### src/rtl/resync_pacer.sv
// resync_pacer: buffers a valid/ready word stream and emits single-cycle wr_pulse/wr_data
// strobes spaced at least MIN_GAP clk cycles apart. Optional macro: RESYNC_PACER_COALESCE_EN.
module resync_pacer #(
  parameter int unsigned DATA_SIZE  = 32,
  parameter int unsigned MIN_GAP    = 8,
  parameter int unsigned FIFO_DEPTH = 4
) (
  input  logic                          clk,
  input  logic                          rst_n,
  input  logic                          in_valid,
  output logic                          in_ready,
  input  logic [DATA_SIZE-1:0]          in_data,
  output logic                          wr_pulse,
  output logic [DATA_SIZE-1:0]          wr_data,
  output logic [$clog2(FIFO_DEPTH):0]   fifo_count,
  output logic [15:0]                   coalesce_cnt
);

  localparam int unsigned AW = $clog2(FIFO_DEPTH);
  localparam int unsigned CW = AW + 1;
  localparam int unsigned GW = (MIN_GAP > 1) ? $clog2(MIN_GAP) : 1;
  localparam logic [GW-1:0] GAP_RELOAD = GW'(MIN_GAP - 1);
  localparam logic [CW-1:0] DEPTH_C    = CW'(FIFO_DEPTH);

  logic [DATA_SIZE-1:0] mem_q [FIFO_DEPTH];
  logic [AW-1:0]        rd_ptr_q, rd_ptr_d;
  logic [AW-1:0]        wr_ptr_q, wr_ptr_d;
  logic [CW-1:0]        count_q, count_d;
  logic [GW-1:0]        gap_q, gap_d;
  logic                 wr_pulse_q, wr_pulse_d;
  logic [DATA_SIZE-1:0] wr_data_q, wr_data_d;
  logic [AW-1:0]        wr_addr;
  logic                 full, emit, accept, push, ovw;

  assign full   = (count_q == DEPTH_C);
  assign emit   = (count_q != '0) && (gap_q == '0);
  assign accept = in_valid && in_ready;
  assign push   = accept && !ovw;

`ifdef RESYNC_PACER_COALESCE_EN
  logic [15:0] coal_q, coal_d;

  assign in_ready = 1'b1;
  // A simultaneous pop frees a slot, so only a full FIFO without an emit overwrites.
  assign ovw      = accept && full && !emit;
  assign coalesce_cnt = coal_q;

  always_comb begin
    coal_d = coal_q;
    if (ovw && (coal_q != '1)) begin
      coal_d = coal_q + 16'd1;
    end
  end

  always_ff @(posedge clk) begin
    if (!rst_n) begin
      coal_q <= '0;
    end else begin
      coal_q <= coal_d;
    end
  end
`else
  assign in_ready     = !rst_n || !full;
  assign ovw          = 1'b0;
  assign coalesce_cnt = '0;
`endif

  always_comb begin
    rd_ptr_d   = rd_ptr_q;
    wr_ptr_d   = wr_ptr_q;
    gap_d      = gap_q;
    wr_pulse_d = 1'b0;
    wr_data_d  = wr_data_q;
    wr_addr    = ovw ? (wr_ptr_q - AW'(1)) : wr_ptr_q;

    if (emit) begin
      wr_pulse_d = 1'b1;
      wr_data_d  = mem_q[rd_ptr_q];
      rd_ptr_d   = rd_ptr_q + AW'(1);
      gap_d      = GAP_RELOAD;
    end else if (gap_q != '0) begin
      gap_d = gap_q - GW'(1);
    end

    if (push) begin
      wr_ptr_d = wr_ptr_q + AW'(1);
    end

    count_d = count_q + CW'(push) - CW'(emit);
  end

  always_ff @(posedge clk) begin
    if (!rst_n) begin
      rd_ptr_q   <= '0;
      wr_ptr_q   <= '0;
      count_q    <= '0;
      gap_q      <= '0;
      wr_pulse_q <= 1'b0;
      wr_data_q  <= '0;
    end else begin
      rd_ptr_q   <= rd_ptr_d;
      wr_ptr_q   <= wr_ptr_d;
      count_q    <= count_d;
      gap_q      <= gap_d;
      wr_pulse_q <= wr_pulse_d;
      wr_data_q  <= wr_data_d;
    end
  end

  // Storage is not reset; occupancy alone defines which entries are live.
  always_ff @(posedge clk) begin
    if (rst_n && (push || ovw)) begin
      mem_q[wr_addr] <= in_data;
    end
  end

  assign wr_pulse   = wr_pulse_q;
  assign wr_data    = wr_data_q;
  assign fifo_count = count_q;

endmodule

### config.mk
export PLATFORM = ihp-sg13g2
export DESIGN_NAME = resync_pacer
export DESIGN_NICKNAME = d
export VERILOG_FILES = /design/src/rtl/resync_pacer.sv
export SDC_FILE = /design/constraint.sdc
export NUM_CORES = 1
export LEC_CHECK = 0
export BUFFER_PORTS_ARGS = -buffer_cell sg13g2_buf_2
export CAP_MARGIN = 40
export CORE_MARGIN = 22
export CORE_UTILIZATION = 60
export CTS_BUF_LIST = sg13g2_buf_4 sg13g2_buf_8 sg13g2_buf_16
export CTS_CLUSTER_SIZE = 5
export DETAILED_ROUTE_END_ITERATION = 12
export PLACE_DENSITY_LB_ADDON = 0.25
export SLEW_MARGIN = 20
export SYNTH_ARGS = -nofsm -noshare
export SYNTH_HDL_FRONTEND = slang
export SYNTH_SLANG_ARGS = --single-unit
### constraint.sdc
create_clock -name clk -period 1.91 [get_ports clk]
set_input_delay 0 -clock clk [delete_from_list [all_inputs] [get_ports clk]]
set_output_delay 0 -clock clk [all_outputs]
set_load 0.02 [all_outputs]
### ihp-sg13g2_excerpts/config.mk
# From ihp-sg13g2/config.mk (excerpt)
# The design's config.mk overrides what is set with ?=.
export DONT_USE_CELLS += \
sg13g2_lgcp_1 \
sg13g2_sighold \
sg13g2_slgcp_1 \
sg13g2_dfrbp_2
export IO_PLACER_V ?= Metal2
export IO_PLACER_H ?= Metal3
export MIN_ROUTING_LAYER    ?= Metal2
export MAX_ROUTING_LAYER    ?= Metal5
### ihp-sg13g2_excerpts/tech.lef
# From ihp-sg13g2/lef/sg13g2_tech.lef (excerpt)
LAYER Metal1
  TYPE ROUTING ;
  DIRECTION HORIZONTAL ;
  PITCH 0.42 ;
  WIDTH 0.16 ;
END Metal1
LAYER Metal2
  TYPE ROUTING ;
  DIRECTION VERTICAL ;
  PITCH 0.48 ;
  WIDTH 0.20 ;
END Metal2
LAYER Metal3
  TYPE ROUTING ;
  DIRECTION HORIZONTAL ;
  PITCH 0.42 ;
  WIDTH 0.20 ;
END Metal3
LAYER Metal4
  TYPE ROUTING ;
  DIRECTION VERTICAL ;
  PITCH 0.48 ;
  WIDTH 0.20 ;
END Metal4
LAYER Metal5
  TYPE ROUTING ;
  DIRECTION HORIZONTAL ;
  PITCH 0.42 ;
  WIDTH 0.20 ;
END Metal5
# From ihp-sg13g2/lef/sg13g2_stdcell.lef (excerpt)
SITE CoreSite
  CLASS CORE ;
  SIZE 0.48 BY 3.78 ;
END CoreSite
### ihp-sg13g2_excerpts/setRC.tcl
# From ihp-sg13g2/setRC.tcl (excerpt)
# kohm/um and pF/um, for estimates until the routed wires are extracted.
set_layer_rc -layer Metal2 -resistance 2.53519E-03 -capacitance 1.69121E-04
set_layer_rc -layer Metal3 -resistance 1.54329E-03 -capacitance 1.82832E-04
set_layer_rc -layer Metal4 -resistance 6.31424E-04 -capacitance 1.66454E-04
set_layer_rc -layer Metal5 -resistance 6.84051E-04 -capacitance 8.57431E-05
set_wire_rc -signal -resistance 2.07259E-03 -capacitance 1.73072E-04
set_wire_rc -clock -resistance 2.48603E-03 -capacitance 1.44812E-04
### ihp-sg13g2_excerpts/cells.lib
/* Excerpt of the cell library that the flow read, with its values unchanged. It holds, for a
   selection of cell families, the type with the most total area after synthesis (run 1). Some cells
   of the worst setup path after synthesis (run 1) are included. Delay tables are given for some
   arcs of that path, cut to the rows and columns near its slews and loads. Of an arc's conditions,
   only those that set its delay on the path are kept. Further tables are examples, with their first
   few index points only. Everything else is left out. */
/* ihp-sg13g2/lib/sg13g2_stdcell_typ_1p20V_25C.lib */
library (sg13g2_stdcell_typ_1p20V_25C) {
  delay_model : table_lookup;
  capacitive_load_unit (1,pf);
  leakage_power_unit : "1pW";
  time_unit : "1ns";
  voltage_unit : "1V";
  input_threshold_pct_fall : 50;
  input_threshold_pct_rise : 50;
  nom_temperature : 25;
  nom_voltage : 1.2;
  output_threshold_pct_fall : 50;
  output_threshold_pct_rise : 50;
  slew_lower_threshold_pct_fall : 20;
  slew_lower_threshold_pct_rise : 20;
  slew_upper_threshold_pct_fall : 80;
  slew_upper_threshold_pct_rise : 80;
  operating_conditions (sg13g2_stdcell_typ_1p20V_25C) {
    process : 1;
    temperature : 25;
    voltage : 1.2;
  }
  power_lut_template (POWER_7x7ds1) {
    variable_1 : input_transition_time;
    variable_2 : total_output_net_capacitance;
  }
  lu_table_template (TIMING_DELAY_7x7ds1) {
    variable_1 : input_net_transition;
    variable_2 : total_output_net_capacitance;
  }
  power_lut_template (passive_POWER_7x1ds1) {
    variable_1 : input_transition_time;
  }
  cell (sg13g2_and2_2) {
    area : 10.8864;
    pin (X) {
      direction : "output";
      function : "(A*B)";
      max_capacitance : 0.6;
      timing () {
        related_pin : "B";
        timing_sense : positive_unate;
        timing_type : combinational;
        cell_fall (TIMING_DELAY_7x7ds1) {
          index_1 ("0.0186, 0.0966");
          index_2 ("0.001, 0.0468");
          values ( \
            "0.074497, 0.139171", \
            "0.114146, 0.179688" \
          );
        }
      }
    }
    pin (A) {
      direction : "input";
      capacitance : 0.00253864;
    }
    pin (B) {
      direction : "input";
      capacitance : 0.00255322;
    }
  }
  cell (sg13g2_buf_8) {
    area : 23.5872;
    pin (X) {
      direction : "output";
      function : "A";
      max_capacitance : 2.4;
      timing () {
        related_pin : "A";
        timing_sense : positive_unate;
        timing_type : combinational;
        cell_rise (TIMING_DELAY_7x7ds1) {
          index_1 ("0.174, 0.3294, 0.6408");
          index_2 ("0.001, 0.1872");
          values ( \
            "0.118276, 0.194256", \
            "0.153844, 0.234287", \
            "0.202884, 0.292883" \
          );
        }
      }
    }
    pin (A) {
      direction : "input";
      capacitance : 0.00856578;
    }
  }
  cell (sg13g2_dfrbpq_1) {
    area : 48.9888;
    cell_leakage_power : 510.516;
    pin (Q) {
      direction : "output";
      function : "IQ";
      max_capacitance : 0.3;
      timing () {
        related_pin : "CLK";
        timing_sense : non_unate;
        timing_type : rising_edge;
        cell_rise (TIMING_DELAY_7x7ds1) {
          index_1 ("0.0186, 0.0966, 0.174");
          index_2 ("0.001, 0.0234, 0.039, 0.0648");
          values ( \
            "0.156312, 0.221556, 0.264872, 0.336742", \
            "0.193883, 0.259702, 0.303134, 0.374646", \
            "0.219552, 0.28525, 0.328671, 0.400172" \
          );
        }
      }
    }
    pin (CLK) {
      direction : "input";
      capacitance : 0.00276968;
      internal_power () {
        rise_power (passive_POWER_7x1ds1) {
          index_1 ("0.0186, 0.0966");
          values ( \
            "0.0110468, 0.0106605" \
          );
        }
      }
    }
    pin (D) {
      direction : "input";
      capacitance : 0.00141962;
    }
    pin (RESET_B) {
      direction : "input";
      capacitance : 0.00508666;
    }
    ff (IQ,IQN) {
      clear : "RESET_B'";
      clocked_on : "CLK";
      next_state : "D";
    }
  }
  cell (sg13g2_mux2_1) {
    area : 18.144;
    cell_leakage_power : 246.339;
    pin (X) {
      direction : "output";
      function : "(!S*A0)+(S*A1)";
      max_capacitance : 0.3;
      timing () {
        related_pin : "S";
        timing_sense : negative_unate;
        timing_type : combinational;
        when : "(A0 * !A1)";
        cell_fall (TIMING_DELAY_7x7ds1) {
          index_1 ("0.0186, 0.0966");
          index_2 ("0.001, 0.0234, 0.039");
          values ( \
            "0.138607, 0.204684, 0.240811", \
            "0.171992, 0.237997, 0.274246" \
          );
        }
      }
      internal_power () {
        related_pin : "S";
        rise_power (POWER_7x7ds1) {
          index_1 ("0.0186, 0.0966, 0.174");
          index_2 ("0.001, 0.0234, 0.039");
          values ( \
            "0.00907677, 0.00945737, 0.00948487", \
            "0.00898543, 0.00934673, 0.00940513", \
            "0.00895423, 0.00924473, 0.00930633" \
          );
        }
      }
    }
    pin (A0) {
      direction : "input";
      capacitance : 0.00278055;
    }
    pin (A1) {
      direction : "input";
      capacitance : 0.00288461;
    }
    pin (S) {
      direction : "input";
      capacitance : 0.00505031;
    }
  }
  cell (sg13g2_nor2_2) {
    area : 10.8864;
    pin (Y) {
      direction : "output";
      function : "!(A+B)";
      max_capacitance : 0.3;
      timing () {
        related_pin : "A";
        timing_sense : negative_unate;
        timing_type : combinational;
        cell_fall (TIMING_DELAY_7x7ds1) {
          index_1 ("0.0186, 0.0966, 0.174");
          index_2 ("0.001, 0.0234, 0.039");
          values ( \
            "0.0236448, 0.0508169, 0.0683908", \
            "0.0488899, 0.091966, 0.11369", \
            "0.0630889, 0.119788, 0.147083" \
          );
        }
      }
    }
    pin (A) {
      direction : "input";
      capacitance : 0.00580332;
    }
    pin (B) {
      direction : "input";
      capacitance : 0.00560432;
    }
  }
  cell (sg13g2_nor4_2) {
    area : 21.7728;
    pin (Y) {
      direction : "output";
      function : "!(A+B+C+D)";
      max_capacitance : 0.6;
      timing () {
        related_pin : "C";
        timing_sense : negative_unate;
        timing_type : combinational;
        cell_rise (TIMING_DELAY_7x7ds1) {
          index_1 ("0.0186, 0.0966");
          index_2 ("0.001, 0.0468");
          values ( \
            "0.0914896, 0.366506", \
            "0.115165, 0.392629" \
          );
        }
      }
    }
    pin (A) {
      direction : "input";
      capacitance : 0.00575888;
    }
    pin (B) {
      direction : "input";
      capacitance : 0.00571716;
    }
    pin (C) {
      direction : "input";
      capacitance : 0.00567206;
    }
    pin (D) {
      direction : "input";
      capacitance : 0.00553397;
    }
  }
  cell (sg13g2_o21ai_1) {
    area : 9.072;
    cell_leakage_power : 126.64;
    pin (Y) {
      direction : "output";
      function : "!((A1+A2)*B1)";
      max_capacitance : 0.3;
    }
    pin (A1) {
      direction : "input";
      capacitance : 0.00337155;
    }
    pin (A2) {
      direction : "input";
      capacitance : 0.0033406;
    }
    pin (B1) {
      direction : "input";
      capacitance : 0.00320963;
    }
  }
}
# Word level (Yosys, flattened, before mapping)
# Memories as Yosys holds them, arrays and structs flattened. A register that Yosys moved wholly into a read port is not among the register bits.
# Cells that the tools add are included.
[op_classes]
n_reduce_logical = 11
addsub = 5
eq_ne = 1
mux = 5
[op_table]
columns = ["operator", "count"]
rows = [
  ["$mux 3", 2],
  ["$reduce_bool 3->1", 2],
  ["$add 2x1->2 const B", 2],
  ["$add 3x1->3", 1],
  ["$eq 3x3->1 const B", 1],
  ["$logic_and 1x1->1", 3],
  ["$logic_not 1->1", 3],
  ["$logic_not 3->1", 1],
  ["$mux 1", 3],
  ["$sub 3x1->3", 1],
  ["$sub 3x1->3 const B", 1],
  ["$reduce_bool 2->1", 1],
  ["$logic_or 1x1->1", 1],
]
[totals]
memories = 1
mem_bits_rw = 128
inputBits = 35
wordCells = 28
register_bits = 11
[memory_table]
columns = ["memory", "words", "width", "read_ports", "rd_ports_with_merged_regs", "wr", "line_no", "source"]
rows = [
  ["mem_q", 4, 32, 1, 1, 1, "25", "logic [DATA_SIZE-1:0] mem_q [FIFO_DEPTH];"],
]

# Longest topological paths before layout
# Gate-level depths: netlist (run 1).
[depth]
depth_word = 7
depth_mapped = 7
depth_no_buf = 4

# Worst setup path after synthesis (run 1)
# No wires, ideal clock.
[synth_path]
path_kind = "flip-flop to flip-flop"
start = "register count_q[0], in the netlist fifo_count[0]"
end = "memory mem_q[0][10]"
period_less_slack_ns = 1.259
path_slack_ns = 0.651
stages_incl_launch_ff = 7
arrival_ns = 1.138
setup_time_ns = 0.122
path_cell_list = "dfrbpq_1 -> buf_16 -> nor2_2 -> and2_2 -> nor4_2 -> buf_8 -> mux2_1"
[synth_between]
elab_chain_len = 7
[synth_lines]
columns = ["element", "line_no", "source"]
rows = [
  ["from (decl)", "28", "logic [CW-1:0] count_q, count_d;"],
  ["from (signal assigned)", "103", "count_q <= count_d;"],
  ["$eq 3x3->1", "35", "assign full = (count_q == DEPTH_C);"],
  ["$logic_not 1->1", "63", "assign in_ready = !rst_n || !full;"],
  ["$logic_or 1x1->1", "63", ""],
  ["$logic_and 1x1->1", "37", "assign accept = in_valid && in_ready;"],
  ["$logic_and 1x1->1", "112", "if (rst_n && (push || ovw)) begin"],
  ["$mux 1", "112", ""],
  ["$mux 1 (implied by the code)", "113", "mem_q[wr_addr] <= in_data;"],
  ["to (decl)", "25", ""],
]
# Every way passes these cells.

# Worst setup path in the final report (run 1)
[layout_path]
start = "register count_q[0], in the netlist fifo_count[0]"
end = "memory mem_q[2][5]"
# The elaborated chain is that of the path after synthesis.

# Cells and area after synthesis (run 1), for the excerpt's cell types
[synth_cell_usage]
columns = ["cell", "count", "area_um2"]
rows = [
  ["dfrbpq_1", 171, 8377.1],
  ["mux2_1", 127, 2304.3],
  ["o21ai_1", 38, 344.7],
  ["buf_8", 7, 165.1],
  ["nor4_2", 1, 21.8],
  ["and2_2", 1, 10.9],
  ["nor2_2", 1, 10.9],
  ["types not in the excerpt (26)", 202, 2734.3],
  ["total", 548, 13969.1],
]

# Cell delays on the worst setup path before layout (run 1)
# No wires, ideal clock.
[synth_launch]
path_kind = "flip-flop to flip-flop"
launch_clock_arrival_ns = 0.0000
[synth_path_arcs]
columns = ["cell", "arc", "edges", "input_transition_ns", "output_load_pF", "cell_delay_ns"]
rows = [
  ["dfrbpq_1", "CLK->Q", "rise->rise", 0.0000, 0.0373, 0.2511],
  ["buf_16", "A->X", "rise->rise", 0.1589, 0.0310, 0.1194],
  ["nor2_2", "A->Y", "rise->fall", 0.0284, 0.0085, 0.0366],
  ["and2_2", "B->X", "fall->fall", 0.0260, 0.0085, 0.0889],
  ["nor4_2", "C->Y", "fall->rise", 0.0294, 0.0363, 0.3070],
  ["buf_8", "A->X", "rise->rise", 0.3588, 0.0510, 0.1803],
  ["mux2_1", "S->X", "rise->fall", 0.0522, 0.0014, 0.1542],
]
[synth_path_end]
arrival_ns = 1.1376
required_time_ns = 1.7884
path_slack_ns = 0.6508

==> flow_metrics.tcl, run 1 <==
set metrics [dict create \
    status "finished with violations" \
    violations "max-fanout violations" \
    drtPass1Iterations 4 \
    wl_metal2_um 13300 \
    area_delta_synth_final_pct 27.8 \
    drt_iter0_markers 202 \
    die-area_um2 38600 \
    use_metal3 0.134 \
    synth.avg_cell_area_um2 25.5 \
    num_io_pins 88 \
    cts_tree "built" \
    clkTransAtPathRegs_ps 30 \
    final.min_clock_period_ps 1480 \
    use_metal4 0.00276 \
    syn_area_um2 14000 \
    metal3_length_um 10600 \
    timing.rr.start "fifo_count[0]" \
    combPwrFrac 0.186 \
    max_freq_ghz 0.674 \
    critPathLaunch "fifo_count[0]" \
    ant_nets 0 \
    sw_frac_of_total 0.205 \
    timing_hold_violations_final 0 \
    fin_crit_sh 0.777 \
    well_tap_count 0 \
    drv_cap 0 \
    grt.overflow.total 0 \
    clock_skew_ps 4.96 \
    final_nets 918 \
    seq_power_share 0.524 \
    cts.sinks 171 \
    vias 4864 \
    layout_common_cells "dfrbpq_1 (171), tiehi (171), mux2_1 (127)" \
    wl_metal4_um 530 \
    hp-start "in_data[15]" \
    yosysWarnings 1 \
    ys_types 33 \
    gp_congestion 0.559 \
    critical_path_class "reg2reg" \
    clock_path_buffers 3 \
    powerDensity_nw_per_um2 708 \
    grt_usage 0.0863 \
    crit_fanout 7 \
    switchingPower_mw 2.60 \
    cts_inserted_buffers 49 \
    nFillCells 843 \
    synth-seq-cells 171 \
    gr-usage-metal2 0.219 \
    min_path_type "in2reg" \
    ir_drop_mv 8.79 \
    ys_dominant_reg_cell "dfrbpq_1" \
    rsz0062_at_grt "no" \
    power.internal_mw 10.0 \
    htree_levels 5 \
    grt_pass1_wl_um 38000 \
    insertion_delay_ps 370 \
    hpwl_um 17800 \
    cp.required_ps 2160 \
    p_leak_nw 473 \
    setup_tns_ps 0 \
    drive_above_1_share 0.155 \
    ctsRootBufferMaster "buf_8" \
    power_mw 12.6 \
    initial_core_util 0.607 \
    finalWirelength_um 24500 \
    rows 40 \
    synthCells 548 \
    antenna_found_initial 0 \
    fp.dieH_um 197 \
    grt_max_degree 17 \
    ys_seq_area_frac 0.600 \
    drcViolationCount 0 \
    setup_violations 0 \
    grt_pass1_vias 5431 \
    num_antenna_cells 0 \
    portBuffers 71 \
    worstMarginPinSlew_ps 421 \
    busiest_layer "Metal2" \
    routedWlPerCell_um 27.4 \
    critPathArrivalTime_ps 1740 \
    crit_path_end_kind "flop" \
    slew_headroom 0.832 \
    drv_fanout 1 \
    routed_via_density 5.45 \
    core_area_um2 23000 \
    start_kind "flop" \
    finalMaxSlewViolations 0 \
    die_w_um 197 \
    power_frac_clock 0.290 \
]
==> worst max-delay path, cell delays in order, from the launching register on <==
cell and delay, ps:
dfrbpq_1 210, nor2_2 70, a21oi_1 140, nand3b_1 400, buf_2 250, buf_4 140
mux2_1 150
==> final cells by class <==
type	count	area (um^2)	area share
flip-flops and latches	171	8380	0.469
repair buffers	157	1660	0.0930
clock buffers	49	1500	0.0842
multi-input cells	280	4690	0.263
clock inverters	11	59.9	0.00335
tie cells	187	1360	0.0760
inverters	37	201	0.0113
==> final timing paths <==
kind,slack [ps],cells past startpoint,endpoint
worst max-delay path,430,6,mem_q[2][5]
worst min-delay path,210,3,mem_q[0][15]
worst max register to register,430,6,mem_q[2][5]
worst min register to register,290,2,wr_data[28]
==> synthesized netlist by cell type (3+ instances only) <==
cell type / instances / share of area
a21oi_1: 7 / 0.0045
buf_1: 26 / 0.014
buf_2: 12 / 0.0078
buf_4: 12 / 0.012
buf_8: 7 / 0.012
dfrbpq_1: 171 / 0.60
inv_1: 37 / 0.014
mux2_1: 127 / 0.16
mux4_1: 32 / 0.087
nand2_1: 7 / 0.0036
nand3_1: 35 / 0.023
nand3b_1: 4 / 0.0036
nor2_1: 6 / 0.0031
nor3_1: 4 / 0.0026
o21ai_1: 38 / 0.025
xnor2_1: 3 / 0.0031
==> per-stage QoR <==
stage	setup slack (ps)	std cells	util	cell area, um^2	hold WS (ps)
after global placement	544	798	0.684	15700	214
after floorplan	651	733	-	15300	129
after global routing	329	892	0.776	17900	189
after detailed placement	447	798	0.684	15700	216
final	427	892	0.776	17900	209
after CTS	434	892	0.776	17900	178
==> registers in the layout (all words and copies together) (netlist names) <==
name and flops:
fifo_count 3, wr_ptr_q 2, wr_data 32, gap_q 3
wr_pulse 1, rd_ptr_q 2, mem_q 128
==> power by group through the flow <==
stage | logic [mW] | clock network [mW] | registers (mW)
2_1_floorplan | 1.73 | 0 | 6.62
5_1_grt | 2.54 | 3.86 | 6.71
3_5_place_dp | 2.29 | 0 | 6.67
3_3_place_gp | 2.24 | 0 | 6.63
6_report | 2.35 | 3.67 | 6.63
4_1_cts | 2.36 | 3.70 | 6.63
==> logic make-up (layout without fill, tap and decap cells) <==
kind of cell / count (synthesis) / after routing / share of synthesized area
DFF: 171 / 171 / 0.600
AOI/OAI and AO/OA: 47 / 47 / 0.0310
buffers and inverters: 95 / 254 / 0.0633
and+or+nand+nor: 69 / 69 / 0.0468
xor gates and xnor gates: 3 / 3 / 0.00312
other: 2 / 187 / 0.00104
muxes: 161 / 161 / 0.255
==> what timing repair did <==
item	CTS	global route
gates resized for setup	0	0
hold buffers	34	0
setup buffers	0	0
endpoints found under the hold margin	132	0
==> per-layer routing <==
| layer | part of all wire | vias to the layer above |
|---|---|---|
| Metal1 | - | 2586 |
| Metal2 | 0.54 | 2175 |
| Metal3 | 0.43 | 101 |
| Metal4 | 0.022 | 2 |
| Metal5 | 0.00020 | - |
Note: power is estimated with default switching activity, not from simulation.
==> run 2, diff against run 1 <==
--- a/config.mk
+++ b/config.mk
@@ -5,10 +5,11 @@
 export SDC_FILE = /design/constraint.sdc
 export NUM_CORES = 1
 export LEC_CHECK = 0
+export ABC_AREA = 1
 export BUFFER_PORTS_ARGS = -buffer_cell sg13g2_buf_2
 export CAP_MARGIN = 40
 export CORE_MARGIN = 22
-export CORE_UTILIZATION = 60
+export CORE_UTILIZATION = 53
 export CTS_BUF_LIST = sg13g2_buf_4 sg13g2_buf_8 sg13g2_buf_16
 export CTS_CLUSTER_SIZE = 5
 export DETAILED_ROUTE_END_ITERATION = 12
==> constraint.sdc (replaced) <==
create_clock -name clk -period 1.3 [get_ports clk]
set_input_delay 0 -clock clk [delete_from_list [all_inputs] [get_ports clk]]
set_output_delay 0 -clock clk [all_outputs]
set_load 0.02 [all_outputs]
==> run 2 against run 1 <==
Compared with the run above: the flow still finishes with violations (max-fanout violations); total power is 64% higher; fmax increased by 23%; non-clock buffer count grew 53; critical path depth unchanged; critical path type unchanged.
==> flow_metrics.tcl, run 2 <==
set metrics [dict create \
    grt_pass1_wl_um 41400 \
    cp_cell_sequence "nor2_2, a21oi_2, nand4_1, buf_2, buf_1, o21ai_1" \
    crit_fanout 8 \
    power_mw 20.7 \
    start_kind "flop" \
    syn_area_um2 14500 \
    top_register "mem_q" \
    sw_frac_of_total 0.242 \
    initial_core_util 0.540 \
    num_io_pins 88 \
    setup_tns_ps 0 \
    clock_skew_ps 13.8 \
    ys_seq_area_frac 0.579 \
    timing_hold_violations_final 0 \
    cts_setup_buffers 0 \
    fin_crit_sh 0.924 \
    combPwrFrac 0.225 \
    synth-seq-cells 171 \
    hpwl_um 18900 \
    synth.avg_cell_area_um2 17.6 \
    drive_above_1_share 0.138 \
    seq_power_share 0.514 \
    crit_path_end_kind "flop" \
    cts_tree "built" \
    drv_cap 0 \
    layout_common_cells "tiehi (171), dfrbpq_1 (170), o21ai_1 (166)" \
    grt_usage 0.0795 \
    instances_no_fill 1200 \
    drt_iter0_markers 229 \
    worstMarginPinSlew_ps 196 \
    busiest_layer "Metal2" \
    ctsRootBufferMaster "buf_8" \
    synthTopCellsByArea "dfrbpq_1 (58%), o21ai_1 (10%), nand2_1 (7.0%), a21oi_1 (4.3%), buf_8 (3.9%)" \
    yosysWarnings 1 \
    grt_pass1_vias 6463 \
    min_path_type "in2reg" \
    gr-usage-metal2 0.200 \
    rows 43 \
    synth_most_common_cell "dfrbpq_1" \
    routed_via_density 5.16 \
    cp_slowest_stage_delay_ps 220 \
    cts_inserted_buffers 49 \
    final_common_cell "tiehi" \
    drcViolationCount 0 \
    final_nets 1226 \
    drv_fanout 1 \
    num_antenna_cells 0 \
    setup_violations 0 \
    max_freq_ghz 0.832 \
    ys_dominant_reg_cell "dfrbpq_1" \
    core_area_um2 26800 \
    use_metal4 0 \
    crit_slowest_cell "dfrbpq_1" \
    antenna_found_initial 0 \
    grt_max_degree 17 \
    violations "max-fanout violations" \
    critical_path_class "reg2reg" \
    cts.sinks 171 \
    finalWirelength_um 26000 \
    grt.overflow.total 0 \
    area_delta_synth_final_pct 27.9 \
    well_tap_count 0 \
    synthCells 820 \
    die_w_um 209 \
    portBuffers 71 \
    power_frac_clock 0.261 \
    critPathArrivalTime_ps 1430 \
    p_leak_nw 645 \
    ys_types 25 \
    cp.required_ps 1530 \
    post-route-util 0.691 \
    status "finished with violations" \
    powerDensity_nw_per_um2 1120 \
    synth_common_cells "dfrbpq_1 (171), o21ai_1 (166), nand2_1 (140)" \
    finalMaxSlewViolations 0 \
    clkTransAtPathRegs_ps 30 \
    clock_path_buffers 3 \
    die-area_um2 43700 \
    final.min_clock_period_ps 1200 \
    use_metal3 0.126 \
    switchingPower_mw 5.00 \
    drtPass1Iterations 4 \
    fp.dieH_um 209 \
    dp_cells 1106 \
    ir_drop_mv 18.5 \
    power.internal_mw 15.7 \
    vias 6188 \
    insertion_delay_ps 380 \
    synth_top_cell_area_share 0.579 \
    htree_levels 5 \
    synth_top_area_cell "dfrbpq_1" \
    routedWlPerCell_um 21.7 \
    ant_nets 0 \
    gp_congestion 0.515 \
    slew_headroom 0.922 \
    largest_reg_flops 128 \
]
run 2: cells by family (layout without fill, tap and decap cells):
kind of cell,count (synthesis),after routing,synth area share
DFF,171,171,0.579
AOI/OAI and AO/OA,267,267,0.172
xor gates and xnor gates,2,2,0.00201
muxes,31,31,0.0389
other,2,187,0.00100
and+or+nand+nor,197,197,0.107
buffers and inverters,150,345,0.100
run 2: worst paths after layout:
path | from | end | slack (ps) | depth (start not counted)
worst max-delay path | fifo_count[1] | mem_q[3][16] | 100 | 6
worst min-delay path | in_valid | wr_ptr_q[0] | 230 | 4
worst max register to register | fifo_count[1] | mem_q[3][16] | 100 | 6
worst min register to register | mem_q[3][23] | mem_q[3][23] | 280 | 2
run 2: cell type report:
type	instances	area, um^2
flip-flops and latches	171	8380
fillers	1262	8280
multi-input cells	497	4620
repair buffers	210	2160
clock buffers	49	1500
tie cells	187	1360
inverters	75	410
clock inverters	11	59.9
run 2: layer usage:
layer,wire (um),vias to the layer above
Metal3,11200,58
Metal2,14600,2710
Metal1,-,3418
Metal5,3,-
Metal4,229,2
run 2: critical path: cells and delay by family, from the launching register on:
kind / cells / cell delay (ps)
flops: 1 / 220
buf+inv: 2 / 340
simple gates: 2 / 240
compound gates: 2 / 260
run 2: power groups by stage:
stage                     clock network [mW]  logic, mW  registers, mW
final                                   5.40       4.66           10.6
after global routing                    5.70       5.19           10.8
after CTS                               5.44       4.67           10.7
after detailed placement                   0       4.55           10.7
after global placement                     0       4.43           10.7
after floorplan                            0       3.07           10.8
run 2: repair_timing:
action,in CTS,in global routing
gates resized for setup,0,12
hold buffers,34,0
endpoints found under the hold margin,134,0
setup endpoints to repair,0,65
run 2: per-stage QoR:
step | hold slack, ps | instance area, um^2 | worst slack [ps]
2_1_floorplan | 121 | 15800 | 238
3_3_place_gp | 229 | 16300 | 164
3_5_place_dp | 229 | 16300 | 93.0
4_1_cts | 221 | 18500 | 103
5_1_grt | 198 | 18500 | -3.92
6_report | 231 | 18500 | 98.6
